===== src/rtl/hash_msg_feeder.sv =====
// Message feeder for the DES-S-box hash core: buffers one host message, then replays
// it byte by byte at the core's cadence and waits for hash_ready before taking the next.
module hash_msg_feeder #(
  parameter int DEPTH       = 64,
  parameter int BYTE_PERIOD = 4,
  parameter int AW          = $clog2(DEPTH)
) (
  input  logic        clk,
  input  logic        rst,
  input  logic        in_valid,
  input  logic [7:0]  in_data,
  input  logic        in_last,
  output logic        in_ready,
  output logic [7:0]  msg_byte,
  output logic        msg_valid,
  output logic [63:0] msg_length,
  input  logic        hash_ready_i,
  output logic        busy,
  output logic        done,
  output logic        err_overflow
);

  localparam int            GW       = $clog2(BYTE_PERIOD);
  localparam logic [AW:0]   LEN_LAST = (AW+1)'(DEPTH - 1);
  localparam logic [GW-1:0] GAP_INIT = GW'(BYTE_PERIOD - 2);

  typedef enum logic [2:0] {LOAD, DRAIN, FEED, GAP, WAIT_DIGEST} state_t;

  state_t        state_q, state_d;
  logic [7:0]    mem [DEPTH];
  logic [AW-1:0] wr_ptr_q, wr_ptr_d;
  logic [AW:0]   rd_ptr_q, rd_ptr_d;
  logic [AW:0]   len_q, len_d;
  logic [GW-1:0] gap_q, gap_d;
  logic [7:0]    msg_byte_q, msg_byte_d;
  logic          msg_valid_q, msg_valid_d;
  logic [63:0]   msg_length_q, msg_length_d;
  logic          busy_q, busy_d;
  logic          done_q, done_d;
  logic          err_q, err_d;
  logic          accept;
  logic          mem_we;

  // in_ready is forced low during reset even though the state register already reads LOAD.
  assign in_ready = ~rst & ((state_q == LOAD) | (state_q == DRAIN));
  assign accept   = in_valid & in_ready;

  always_ff @(posedge clk or posedge rst) begin
    if (rst) state_q <= LOAD;
    else     state_q <= state_d;
  end

  always_comb begin
    state_d = state_q;
    case (state_q)
      LOAD: begin
        if (accept) begin
          if (in_last)                state_d = FEED;
          else if (len_q == LEN_LAST) state_d = DRAIN;
        end
      end
      DRAIN:       if (accept && in_last) state_d = LOAD;
      FEED:        state_d = GAP;
      GAP:         if (gap_q == '0) state_d = (rd_ptr_q == len_q) ? WAIT_DIGEST : FEED;
      WAIT_DIGEST: if (hash_ready_i) state_d = LOAD;
      default:     state_d = LOAD;
    endcase
  end

  always_comb begin
    wr_ptr_d     = wr_ptr_q;
    rd_ptr_d     = rd_ptr_q;
    len_d        = len_q;
    gap_d        = gap_q;
    msg_byte_d   = msg_byte_q;
    msg_valid_d  = 1'b0;
    msg_length_d = msg_length_q;
    done_d       = 1'b0;
    err_d        = err_q;
    mem_we       = 1'b0;
    case (state_q)
      LOAD: begin
        if (accept) begin
          mem_we   = 1'b1;
          wr_ptr_d = wr_ptr_q + AW'(1);
          len_d    = len_q + (AW+1)'(1);
          if (in_last)                msg_length_d = 64'(len_q) + 64'd1;
          else if (len_q == LEN_LAST) err_d = 1'b1;
        end
      end
      DRAIN: begin
        if (accept && in_last) begin
          wr_ptr_d = '0;
          rd_ptr_d = '0;
          len_d    = '0;
        end
      end
      FEED: begin
        msg_byte_d  = mem[rd_ptr_q[AW-1:0]];
        msg_valid_d = 1'b1;
        rd_ptr_d    = rd_ptr_q + (AW+1)'(1);
        gap_d       = GAP_INIT;
      end
      GAP: if (gap_q != '0) gap_d = gap_q - GW'(1);
      WAIT_DIGEST: begin
        if (hash_ready_i) begin
          done_d   = 1'b1;
          wr_ptr_d = '0;
          rd_ptr_d = '0;
          len_d    = '0;
        end
      end
      default: ;
    endcase
    busy_d = (state_d != LOAD);
  end

  always_ff @(posedge clk or posedge rst) begin
    if (rst) begin
      wr_ptr_q     <= '0;
      rd_ptr_q     <= '0;
      len_q        <= '0;
      gap_q        <= '0;
      msg_byte_q   <= '0;
      msg_valid_q  <= 1'b0;
      msg_length_q <= '0;
      busy_q       <= 1'b0;
      done_q       <= 1'b0;
      err_q        <= 1'b0;
    end else begin
      wr_ptr_q     <= wr_ptr_d;
      rd_ptr_q     <= rd_ptr_d;
      len_q        <= len_d;
      gap_q        <= gap_d;
      msg_byte_q   <= msg_byte_d;
      msg_valid_q  <= msg_valid_d;
      msg_length_q <= msg_length_d;
      busy_q       <= busy_d;
      done_q       <= done_d;
      err_q        <= err_d;
    end
  end

  // Buffer contents are never reset; only the pointers define what is valid.
  always_ff @(posedge clk) begin
    if (mem_we) mem[wr_ptr_q] <= in_data;
  end

  assign msg_byte     = msg_byte_q;
  assign msg_valid    = msg_valid_q;
  assign msg_length   = msg_length_q;
  assign busy         = busy_q;
  assign done         = done_q;
  assign err_overflow = err_q;

endmodule


===== config.mk =====
export PLATFORM = ihp-sg13g2
export DESIGN_NAME = hash_msg_feeder
export DESIGN_NICKNAME = d
export VERILOG_FILES = /design/src/rtl/hash_msg_feeder.sv
export SDC_FILE = /design/constraint.sdc
export NUM_CORES = 1
export LEC_CHECK = 0
export ABC_AREA = 1
export BUFFER_PORTS_ARGS = -buffer_cell sg13g2_buf_2
export CORE_MARGIN = 20
export CORE_UTILIZATION = 40
export CTS_BUF_LIST = sg13g2_buf_8
export CTS_CLUSTER_DIAMETER = 50
export CTS_CLUSTER_SIZE = 7
export DETAILED_ROUTE_END_ITERATION = 6
export HOLD_SLACK_MARGIN = 0.1
export PLACE_DENSITY_LB_ADDON = 0.1
export SLEW_MARGIN = 20
export SYNTH_ARGS = -nofsm -noshare
export SYNTH_HDL_FRONTEND = slang
export SYNTH_SLANG_ARGS = --single-unit

===== constraint.sdc =====
create_clock -name clk -period 1.2 [get_ports clk]
set_input_delay 0.12 -clock clk [delete_from_list [all_inputs] [get_ports clk]]
set_output_delay 0.12 -clock clk [all_outputs]
set_load 0.02 [all_outputs]

== Word-level counts from Yosys, hierarchy flattened ==
Memory sizes are Yosys's and may differ from the RTL's. A register that Yosys moved wholly into a read port is not among the register bits.
Index checks and enable logic that the tools add are counted.

* Register bits: 93
* RAM bits: 512
* Word-level logic and storage cells: 70
* Memories kept: 1

* Add/subtract/negate cells: 5
* Eq/ne operators: 10
* Mux-type cells: 26
* Bitwise gates (word level): 5
* Reduce and logical (&&, ||, !) cells: 13

{| class="wikitable"
|+ Memories
! memory !! depth !! bits a word !! rd ports !! clocked after memory_dff !! wr ports !! line !! text
|-
| mem || 64 || 8 || 1 || 1 || 1 || 30 || <nowiki>logic [7:0] mem [DEPTH];</nowiki>
|}

{| class="wikitable"
|+ Operator list
! operator !! number
|-
| one-hot mux 7 bit (3 select lines) || 2
|-
| 2-to-1 mux 3 bit || 7
|-
| 2-to-1 mux 7 bit || 3
|-
| 2-to-1 mux 6 bit || 3
|-
| one-hot mux 6 bit (3 select lines) || 1
|-
| one-hot mux 3 bit (5 select lines) || 1
|-
| adder 7 x 1 -> 7 bit (second input constant) || 2
|-
| nonzero test 3 bit || 3
|-
| adder 7 x 1 -> 8 bit (second input constant) || 1
|-
| AND reduction 4 bit || 2
|-
| == test 7 x 6 -> 1 bit (second input constant) || 1
|-
| == test 7 bit || 1
|-
| 2-to-1 mux 1 bit || 7
|-
| adder 6 x 1 -> 6 bit (second input constant) || 1
|-
| == test 3 x 2 -> 1 bit (second input constant) || 2
|-
| inequality test 2 bit (second input constant) || 3
|-
| AND reduction 3 bit || 2
|-
| one-hot mux 2 bit (2 select lines) || 1
|-
| nonzero test 2 bit || 2
|-
| == test 3 x 1 -> 1 bit (second input constant) || 1
|-
| == test 3 bit (second input constant) || 1
|-
| logical NOT 3 bit || 1
|-
| bitwise AND 1 bit || 2
|-
| logical NOT 2 bit || 1
|-
| other kinds (7) || 8
|}

== Longest topological paths before layout ==
Gate-level depths: netlist of the first run.

* Depth after elaboration: 8
* Gate-level depth with buffers: 14
* Mapped depth without buffers: 12

== Least setup slack after synthesis of the first run ==
No wires, ideal clock.

* Path kind: reg-to-reg
* Start point: reg state_q[1]
* End point: mem mem[21][5]
* Setup time: 0.126 ns
* Arrival: 1.245 ns
* Required time: 1.074 ns
* Setup slack: -0.172 ns
* Stages on the path, launching flop included: 15
* Path buffers: 5
* Cells stage by stage: dfrbpq_1 -> buf_8 -> nor3_2 -> nand2_2 -> nor2_2 -> buf_8 -> inv_4 -> nor2_2 -> and2_1 -> buf_8 -> nand2_2 -> buf_4 -> buf_8 -> nand2_1 -> o21ai_1

* Word-level cells in the longest chain between the ends: 8

{| class="wikitable"
|+ Ends and longest elaborated chain
! what !! line !! text
|-
| start: declaration || 29 || <nowiki>state_t state_q, state_d;</nowiki>
|-
| start signal: assignment || 50 || <nowiki>else state_q <= state_d;</nowiki>
|-
| == test 3 x 1 -> 1 bit / logical NOT 3 bit (equally long branches) || 45 || <nowiki>assign in_ready = ~rst & ((state_q == LOAD) | (state_q == DRAIN));</nowiki>
|-
| bitwise OR 1 bit * || 45 ||
|-
| bitwise AND 1 bit * || 45 ||
|-
| via in_ready || 13 || <nowiki>output logic in_ready,</nowiki>
|-
| bitwise AND 1 bit * || 46 || <nowiki>assign accept = in_valid & in_ready;</nowiki>
|-
| 2-to-1 mux 1 bit * || 83 || <nowiki>if (accept) begin</nowiki>
|-
| 2-to-1 mux 1 bit * || 81 || <nowiki>case (state_q)</nowiki>
|-
| 2-to-1 mux 1 bit * || 146 || <nowiki>if (mem_we) mem[wr_ptr_q] <= in_data;</nowiki>
|-
| 2-to-1 mux 1 bit (implied by the code) * || 146 ||
|-
| end: declaration || 30 ||
|}

Mark *: on every way through the listed nets, which the timed path passes. The rest lies on a longest branch.

==> results.json, run 1 <==
{
  "ant_nets": 0,
  "initial_core_util_pct": 40.39,
  "grt.total_usage_pct": 10.35,
  "critPathRequiredTime_ns": 1.48,
  "worstSkewPairLatency_ns": 0.40,
  "post-place-ws_ns": -0.5410,
  "startpoint": "rd_ptr_q[2]",
  "period_minus_slack_ns": 1.564,
  "n_antenna_cell": 0,
  "yosysTopAreaCell": "dfrbpq_1",
  "grt_max_degree": 17,
  "drv_cap": 0,
  "cp_data_arrival_time_ns": 1.85,
  "die_w_um": 398.4,
  "ir_drop_mv": 26.60,
  "hpwl_mm": 99.21,
  "seq_area_frac_synth_pct": 53.10,
  "cts-root-buf": "buf_8",
  "reg2reg_depth": 12,
  "power.switching_mw": 15.70,
  "syn2layout_area_growth_pct": 26.58,
  "cts_tree": "done",
  "crit_type": "flip-flop to flip-flop",
  "reg2reg_to": "msg_byte[7]",
  "wl_per_cell_um": 29.31,
  "report.final.slew_viol_count": 0,
  "io_pins": 90,
  "start_kind": "flip-flop",
  "grt_pass1_wl_mm": 187.2,
  "viasPerCell": 5.553,
  "vias": 24350,
  "worstMarginPinSlew_ns": 0.4247,
  "synth-seq-cells": 557,
  "min_path_type": "input port to async pin",
  "setup_viol": 545,
  "finish.utilization_pct": 51.13,
  "max_stage_delay_ns": 0.22,
  "hold_violations": 0,
  "rows": 94,
  "finClkSkew_ns": 0.01491,
  "violations": "max-fanout violations, negative setup slack",
  "timing.rr.start": "rd_ptr_q[2]",
  "slowest_stage": "dfrbpq_2",
  "antenna_found_initial": 1,
  "setup.worst_path.end_class": "flip-flop",
  "swShare_pct": 27.19,
  "yosys_warnings": 1,
  "crit_fanout": 8,
  "numClockSinks": 557,
  "power.leakage_nw": 4266,
  "drc": 0,
  "clk_pin_slew_ns": 0.03,
  "path_buf_inv": 4,
  "synth_cells": 3269,
  "cts_htree_levels": 4,
  "drt_iter0_markers": 1185,
  "cts_buffer_depth": 3,
  "path_cells": "inv_2, buf_8, buf_16, buf_4, o21ai_1, o21ai_1, a21oi_1, nand2b_1, nand3_1, nand3_1, nand2_1, nand2_1",
  "power_density_mw_per_mm2": 887.2,
  "combPwrFrac_pct": 27.3,
  "syn_area_mm2": 0.05139,
  "cts_buffers": 127,
  "fin_crit_sh_pct": 130.3,
  "synth_area_per_cell_um2": 15.72,
  "dr.pass1.iters": 5,
  "wl_mm": 128.5,
  "rrSetupSlack_ns": -0.36,
  "totalPowerFinal_mw": 57.71,
  "p_int_mw": 42.02,
  "rsz0062_at_grt": "yes",
  "yosysTopAreaCellShare_pct": 53.10,
  "nWellTaps": 0,
  "finalWorstSetupSlack_ns": -0.3639,
  "grt_pass1_vias": 24672,
  "port_buffers": 33,
  "fp.dieH_um": 398.4,
  "path_delay_family": "simple AND/OR/NAND/NOR gates",
  "seq_power_share_pct": 46.0,
  "relSlewSlack_pct": 83.06,
  "yosys.cell_types.count": 34,
  "synth_flop_cell": "dfrbpq_1",
  "p_clk_share_pct": 26.7,
  "final_nets": 4318,
  "drv_fanout": 1,
  "coreArea_mm2": 0.1272,
  "drive_above_1_share_pct": 19.11,
  "netlist_top_cells_area": "dfrbpq_1 53%, o21ai_1 12%, nand2_1 10%, buf_8 3.5%, nand3_1 3.0%",
  "place.gp.congestion": 0.4997,
  "timing.fmax_mhz": 639.4,
  "globalRouteOverflowTotal": 0,
  "dieArea_mm2": 0.1588,
  "outcome": "complete, but fails checks",
  "hold_ws_ns": 0.2132
}
cells in the final DEF (no fill, tap or decap), types with 12 or more instances in the layout:
cell type    n
a21oi_1    156
a21oi_2     13
a22oi_1     14
buf_1      258
buf_16      17
buf_2      164
buf_4       98
buf_8      321
dfrbpq_1   552
inv_1      198
inv_2       24
inv_4       22
nand2_1    655
nand2_2    132
nand2b_1   115
nand3_1    168
nor2_1      94
nor2_2      20
nor3_1      23
nor3_2      12
o21ai_1    680
tiehi      512
tielo       56
flip-flops by register name, indices dropped and copies added (netlist names):
signal and flops:
err_overflow 1, state_q 3, len_q 7, wr_ptr_q 6
rd_ptr_q 7, mem 512, msg_valid 1, msg_byte 8
gap_q 2, msg_length 8, busy 1, done 1
worst max-delay path by stage:
stage | end | slack [ns] | depth (start not counted)
after floorplan | mem[45][5] | -0.16 | 14
after global placement | msg_byte[2] | -0.51 | 12
after detailed placement | msg_byte[5] | -0.54 | 11
after CTS | msg_byte[7] | -0.36 | 12
after global routing | msg_byte[5] | -0.49 | 12
final | msg_byte[7] | -0.36 | 12
timing repair:
| action | in CTS | in global routing |
|---|---|---|
| endpoints found under the hold margin | 25 | 0 |
| gates resized for setup | 220 | 118 |
| pin swaps | 46 | 40 |
| setup buffers | 42 | 27 |
| hold buffers | 9 | 0 |
| cloned | 0 | 0 |
| setup endpoints to repair | 540 | 551 |
logic make-up after synthesis:
| logic type | Yosys count | share of synthesized area (%) |
|---|---|---|
| flip-flops | 557 | 53.10 |
| buffers and inverters | 562 | 11.12 |
| AND/OR/NAND/NOR | 1259 | 19.64 |
| AO/OA/AOI/OAI | 865 | 15.36 |
| XOR/XNOR | 13 | 0.3672 |
| other | 2 | 0.02824 |
| multiplexers | 11 | 0.3884 |
power by group through the flow:
stage                     sequential (mW)  clock (mW)  combinational, mW
after global routing                 26.6        16.3               17.2
after detailed placement             26.8           0               14.3
after CTS                            26.6        15.5               15.3
after global placement               26.7           0               14.3
final                                26.5        15.4               15.8
after floorplan                      26.6           0               7.34
area by class of cell:
class	count	area, um2
sequential	557	27300
fill	7407	62180
inverter	184	1031
multi-input combinational	2148	18850
timing repair buffer	719	9781
tie	568	4122
clock buffer	148	3491
clock inverter	61	479.0
stage by stage:
step,cells,setup TNS (ns),cell area (um2)
floorplan,3835,-79.92,55540
global placement,4111,-55.92,58280
detailed placement,4112,-59.13,58290
CTS,4365,-52.80,64170
global route,4385,-122.14,65050
finish,4385,-66.72,65050
layer usage:
metal	vias up	track usage, %	wire length [um]
Metal2	11194	23.70	64140
Metal1	12643	-	-
Metal3	504	17.92	60450
Metal4	9	0.2955	3852
Metal5	-	0	101
synth_stat cells, types with 51 or more instances:
| cell type | instances |
|---|---|
| buf_4 | 81 |
| nand3_1 | 168 |
| o21ai_1 | 680 |
| a21oi_1 | 167 |
| buf_1 | 150 |
| nand2b_1 | 115 |
| nand2_1 | 736 |
| inv_1 | 178 |
| dfrbpq_1 | 557 |
| nor2_1 | 106 |
| buf_2 | 71 |
| nand2_2 | 51 |
| buf_8 | 76 |
worst min-delay path, cell delays in order:
cell and delay (ns):
buf_2 0.06, buf_1 0.06, inv_1 0.20
Power figures use the tool's default switching activity.
==> inputs of run 2 (changes only) <==
Settings changed: ABC_AREA 1 to 0, CAP_MARGIN from default to 20.
==> run 2 against run 1 <==
The flow still finishes with violations (max-fanout violations, negative setup slack); worst setup slack improved by 0.050 ns; worst hold slack worse by 0.048 ns; non-clock buffer count fell by 211; register-to-register slack better by 0.05 ns; sequential power up 2%; first-iteration DRC count fell by 41%; final area shrank 5.3%; synthesized area decreased by 4.5%; final cell count decreased by 32%; sequential share of layout area increased by 2.4 points; largest power group unchanged; highest routed layer unchanged.
==> results.json, run 2 <==
{
  "outcome": "complete, but fails checks",
  "violations": "max-fanout violations, negative setup slack",
  "clk_pin_slew_ns": 0.03,
  "crit_fanout": 5,
  "grt_pass1_vias": 18949,
  "timing.fmax_mhz": 660.6,
  "synth_area_per_cell_um2": 24.80,
  "synth_cells": 1979,
  "yosysTopAreaCellShare_pct": 55.59,
  "period_minus_slack_ns": 1.514,
  "seq_area_frac_synth_pct": 55.59,
  "metal3RoutedLength_mm": 53.46,
  "reg2reg_to": "msg_byte[5]",
  "yosys.cell_types.count": 39,
  "finClkSkew_ns": 0.01281,
  "swShare_pct": 20.87,
  "drv_cap": 0,
  "critPathRequiredTime_ns": 1.48,
  "rows": 91,
  "synth-seq-cells": 557,
  "worstMarginPinSlew_ns": 0.3106,
  "p_int_mw": 42.65,
  "crit_type": "flip-flop to flip-flop",
  "dieArea_mm2": 0.1523,
  "ant_nets": 0,
  "syn2layout_area_growth_pct": 25.47,
  "seq_power_share_pct": 50.2,
  "rsz0062_at_grt": "yes",
  "place.gp.congestion": 0.5266,
  "drive_above_1_share_pct": 20.54,
  "fp.dieH_um": 390.3,
  "nWellTaps": 0,
  "grt.total_usage_pct": 9.308,
  "drc": 0,
  "n_antenna_cell": 0,
  "yosysTopAreaCell": "dfrbpq_1",
  "yosys.cell_count.top_type": "mux2_1",
  "hpwl_mm": 82.00,
  "timing.rr.start": "rd_ptr_q[2]",
  "combPwrFrac_pct": 22.3,
  "relSlewSlack_pct": 87.61,
  "layout_commonest_cell": "mux2_1",
  "hold_violations": 0,
  "cp_data_arrival_time_ns": 1.79,
  "synth_flop_cell": "dfrbpq_1",
  "synth_commonest_cells": "560 x mux2_1, 557 x dfrbpq_1, 138 x buf_1, 108 x mux4_1, 83 x nand2_1",
  "netlist_top_cells_area": "dfrbpq_1 56%, mux2_1 21%, mux4_1 8.4%, buf_4 2.1%, buf_1 2.0%",
  "report.final.slew_viol_count": 0,
  "dr.pass1.iters": 5,
  "regMostFlops": "mem",
  "fin_area_mm2": 0.06158,
  "wl_metal2_mm": 55.25,
  "numClockSinks": 557,
  "globalRouteOverflowTotal": 0,
  "drt_iter0_markers": 697,
  "setup_viol": 537,
  "drv_fanout": 1,
  "cts_buffer_depth": 3,
  "viasPerCell": 5.793,
  "cts-root-buf": "buf_8",
  "cts_tree": "done",
  "cts_buffers": 122,
  "initial_core_util_pct": 40.78,
  "min_path_type": "input port to flip-flop",
  "reg2reg_depth": 8,
  "min_from": "in_valid",
  "dpl_cell_area_mm2": 0.05622,
  "worstHoldPathCells": 5,
  "cts_htree_levels": 4,
  "holdPathEnd": "len_q[5]",
  "power.switching_mw": 11.25,
  "post-place-ws_ns": -0.4219,
  "vias": 17227,
  "totalPowerFinal_mw": 53.90,
  "port_buffers": 33,
  "fin_crit_sh_pct": 126.1,
  "final_cell_mix": "558 x mux2_1, 551 x dfrbpq_1, 512 x tiehi",
  "syn_area_mm2": 0.04908,
  "finalWorstSetupSlack_ns": -0.3137,
  "wl_per_cell_um": 36.93,
  "die_w_um": 390.3,
  "yosys_warnings": 1,
  "stdcell_count": 2974,
  "grt_max_degree": 17,
  "wl_metal4_mm": 1.055,
  "power.leakage_nw": 4113,
  "rrSetupSlack_ns": -0.31,
  "grt_pass1_wl_mm": 158.7,
  "start_kind": "flip-flop",
  "final_nets": 2910,
  "worstSkewPairLatency_ns": 0.40,
  "setup.worst_path.end_class": "flip-flop",
  "antenna_found_initial": 0,
  "place_inst": 2733,
  "ir_drop_mv": 24.22,
  "largest_reg_flops": 512,
  "power_density_mw_per_mm2": 875.2,
  "io_pins": 90,
  "coreArea_mm2": 0.1204,
  "p_clk_share_pct": 27.5,
  "wl_mm": 109.8
}
[run 2: final cells by class]
type	instances	area, um2
fill	6444	58780
sequential	557	27300
multi-input combinational	1124	19020
timing repair buffer	508	7216
tie	568	4122
clock buffer	144	3397
clock inverter	57	410.1
inverter	16	125.2
[run 2: kinds of logic after synthesis]
logic type             count (synthesis)  synth area share (%)
AO/OA/AOI/OAI                        120                 2.509
XOR/XNOR                              21                0.6210
buffers and inverters                296                 6.410
flip-flops                           557                 55.59
multiplexers                         668                 29.09
other                                  2               0.02957
AND/OR/NAND/NOR                      315                 5.752
[run 2: how the worst max path moves through the flow]
stage	from	to	slack [ns]	cells past startpoint
after floorplan	state_q[1]	mem[5][0]	-0.06	10
after global routing	rd_ptr_q[2]	msg_byte[6]	-0.37	8
final	rd_ptr_q[2]	msg_byte[5]	-0.31	8
after global placement	rd_ptr_q[2]	msg_byte[6]	-0.40	9
after detailed placement	rd_ptr_q[2]	msg_byte[6]	-0.42	9
after CTS	rd_ptr_q[2]	msg_byte[6]	-0.30	8
[run 2: worst max-delay path, stage by stage, from the launching register on]
cell      delay [ns]
dfrbpq_2        0.24
buf_16          0.10
buf_16          0.08
buf_8           0.07
mux4_1          0.29
nor4_2          0.07
nor4_2          0.24
nand4_1         0.22
nand3_1         0.08
[run 2: through the flow]
stage	utilization, %	hold WS, ns	setup TNS (ns)
after floorplan	-	0.2317	-8.226
after global placement	46.71	0.2744	-50.97
after detailed placement	46.71	0.2753	-66.49
after CTS	50.59	0.1134	-53.91
after global routing	51.16	0.1151	-100.03
final	51.16	0.1649	-59.94
[run 2: layer usage]
metal | part of all wire [%] | vias to the layer above | GRT usage [%]
Metal1 | - | 8939 | -
Metal2 | 50 | 8130 | 21.10
Metal3 | 49 | 156 | 16.42
Metal4 | 0.96 | 2 | 0.08747
Metal5 | 0.062 | - | 0.02876
[run 2: power by group through the flow]
stage	clock, mW	sequential, mW	combinational, mW
after CTS	14.9	27.0	11.3
after detailed placement	0	27.2	10.7
after global routing	15.8	27.1	12.7
after floorplan	0	27.1	7.19
after global placement	0	27.2	10.6
final	14.8	27.0	12.0
[run 2: timing repair]
item,CTS,global route
endpoints found under the hold margin,35,0
pin swaps,36,35
endpoints found under the setup margin,542,548
hold buffers,10,0
setup buffers,16,23
gates resized for setup,94,77
==> inputs of run 3 (changes only) <==
Settings changed: CORE_UTILIZATION 40 to 55.
==> run 3 against run 2 <==
The flow still finishes with violations (max-fanout violations, negative setup slack); critical path depth is 1 higher; clock skew is 0.0038 ns lower; final cell count is 2.1% lower; worst setup slack better by 0.090 ns; utilization is 18 points higher; clock power is 14% lower; final area is 1.8% lower; clock-buffer cell count is 24 lower; via count is 0.55% higher; critical path type unchanged; largest cell class unchanged.
==> results.json, run 3 (synthesis results as in run 2) <==
{
  "outcome": "complete, but fails checks",
  "violations": "max-fanout violations, negative setup slack",
  "numClockSinks": 557,
  "fin_tns_setup_ns": -50.83,
  "port_buffers": 33,
  "post-place-ws_ns": -0.2866,
  "fp.dieH_um": 338.7,
  "grt_max_degree": 17,
  "globalRouteOverflowTotal": 0,
  "fin_crit_sh_pct": 118.6,
  "rsz0062_at_grt": "yes",
  "fin_area_mm2": 0.06050,
  "worstMarginPinSlew_ns": 0.2891,
  "wl_metal2_mm": 50.27,
  "final_cell_mix": "553 x mux2_1, 550 x dfrbpq_1, 512 x tiehi",
  "clk_pin_slew_ns": 0.03,
  "vias": 17321,
  "drv_fanout": 1,
  "grt_pass1_wl_mm": 148.4,
  "cp_data_arrival_time_ns": 1.68,
  "grt_pass1_vias": 18735,
  "start_kind": "flip-flop",
  "setup.worst_path.end_class": "flip-flop",
  "regMostFlops": "mem",
  "cts_buffer_depth": 3,
  "viasPerCell": 5.946,
  "drc": 0,
  "min_path_type": "input port to flip-flop",
  "totalPowerFinal_mw": 51.00,
  "wl_mm": 100.3,
  "grt.total_usage_pct": 11.35,
  "period_minus_slack_ns": 1.423,
  "coreArea_mm2": 0.08803,
  "dieArea_mm2": 0.1147,
  "finClkSkew_ns": 0.008973,
  "syn2layout_area_growth_pct": 23.25,
  "wl_per_cell_um": 34.42,
  "dpl_cell_area_mm2": 0.05596,
  "critPathRequiredTime_ns": 1.46,
  "slowest_stage": "mux4_1",
  "setup_viol": 538,
  "hpwl_mm": 75.62,
  "worstSkewPairLatency_ns": 0.39,
  "routed.top_layer": "Metal5",
  "drive_above_1_share_pct": 18.88,
  "antenna_found_initial": 0,
  "path_buf_inv": 4,
  "hold_violations": 0,
  "drv_cap": 0,
  "relSlewSlack_pct": 88.47,
  "ir_drop_mv": 19.06,
  "crit_type": "flip-flop to flip-flop",
  "layout_commonest_cell": "mux2_1",
  "largest_reg_flops": 512,
  "timing.fmax_mhz": 702.6,
  "final_nets": 2880,
  "io_pins": 90,
  "path_delay_family": "compound AO/OA/AOI/OAI gates",
  "rows": 78,
  "cts-root-buf": "buf_8",
  "nWellTaps": 0,
  "n_antenna_cell": 0,
  "power_density_mw_per_mm2": 843.1,
  "power.leakage_nw": 2190,
  "ant_nets": 0,
  "cts_htree_levels": 4,
  "drt_iter0_markers": 861,
  "path_cells": "buf_16, buf_8, buf_8, buf_4, mux4_1, a22oi_1, a21oi_1, o21ai_1, nand3_1",
  "cts_buffers": 111,
  "wl_metal4_mm": 3.224,
  "dr.pass1.iters": 5,
  "crit_top_cell": "buf_8",
  "crit_fanout": 7,
  "report.final.slew_viol_count": 0,
  "initial_core_util_pct": 55.76,
  "finalWorstSetupSlack_ns": -0.2233,
  "die_w_um": 338.7,
  "cts_tree": "done",
  "place.gp.congestion": 0.5290,
  "metal3RoutedLength_mm": 46.75,
  "max_stage_delay_ns": 0.22
}
run 3: changes by cell type in the layout (fill, tap and decap cells not counted), sizes merged:
cell	change
inv	-18
buf	-44
dlygate4sd3	+1
run 3: final timing paths:
path / startpoint / end / slack (ns) / cells past startpoint
worst max-delay path: rd_ptr_q[0] / msg_byte[1] / -0.22 / 9
worst min-delay path: in_valid / len_q[5] / 0.19 / 5
worst max register to register: rd_ptr_q[0] / msg_byte[1] / -0.22 / 9
worst min register to register: msg_length[2] / msg_length[2] / 0.28 / 2
max in group asynchronous: rst / msg_byte[3] / 0.04 / 7
min in group asynchronous: rst / done / 0.48 / 4
run 3: cell type report:
class | count | area (um2)
multi-input combinational | 1124 | 18980
clock buffer | 120 | 2830
sequential | 557 | 27300
inverter | 16 | 123.4
clock inverter | 39 | 281.2
fill | 3725 | 27530
timing repair buffer | 489 | 6857
tie | 568 | 4122
run 3: timing repair:
item                       4_1_cts  5_1_grt
pin swaps                       37       38
setup endpoints to repair      516      558
cloned                           0        0
hold buffers                    10        1
setup buffers                   14       20
hold endpoints to repair        47        1
resized for setup               99       56
run 3: worst register-to-register path: stages, from the launching register on:
cell      delay [ns]
dfrbpq_2        0.21
buf_16          0.10
buf_8           0.08
buf_8           0.07
buf_4           0.11
mux4_1          0.22
a22oi_1         0.20
a21oi_1         0.11
o21ai_1         0.12
nand3_1         0.10
run 3: where the power goes:
group	switching, mW	internal, mW
sequential	0.487	26.6
combinational	4.61	6.59
clock	5.27	7.49
total	10.4	40.6
run 3: metrics by stage:
stage | hold WS [ns] | cells | utilization [%]
finish | 0.1900 | 2913 | 68.72
global route | 0.1394 | 2913 | 68.72
CTS | 0.1019 | 2898 | 68.17
detailed placement | 0.2748 | 2716 | 63.57
global placement | 0.2715 | 2716 | 63.57
floorplan | 0.2317 | 2545 | -
run 3: routing by layer:
metal | GRT usage [%] | vias to the layer above
Metal3 | 19.17 | 368
Metal4 | 0.2714 | 5
Metal5 | 0 | -
Metal1 | - | 8833
Metal2 | 26.68 | 8115
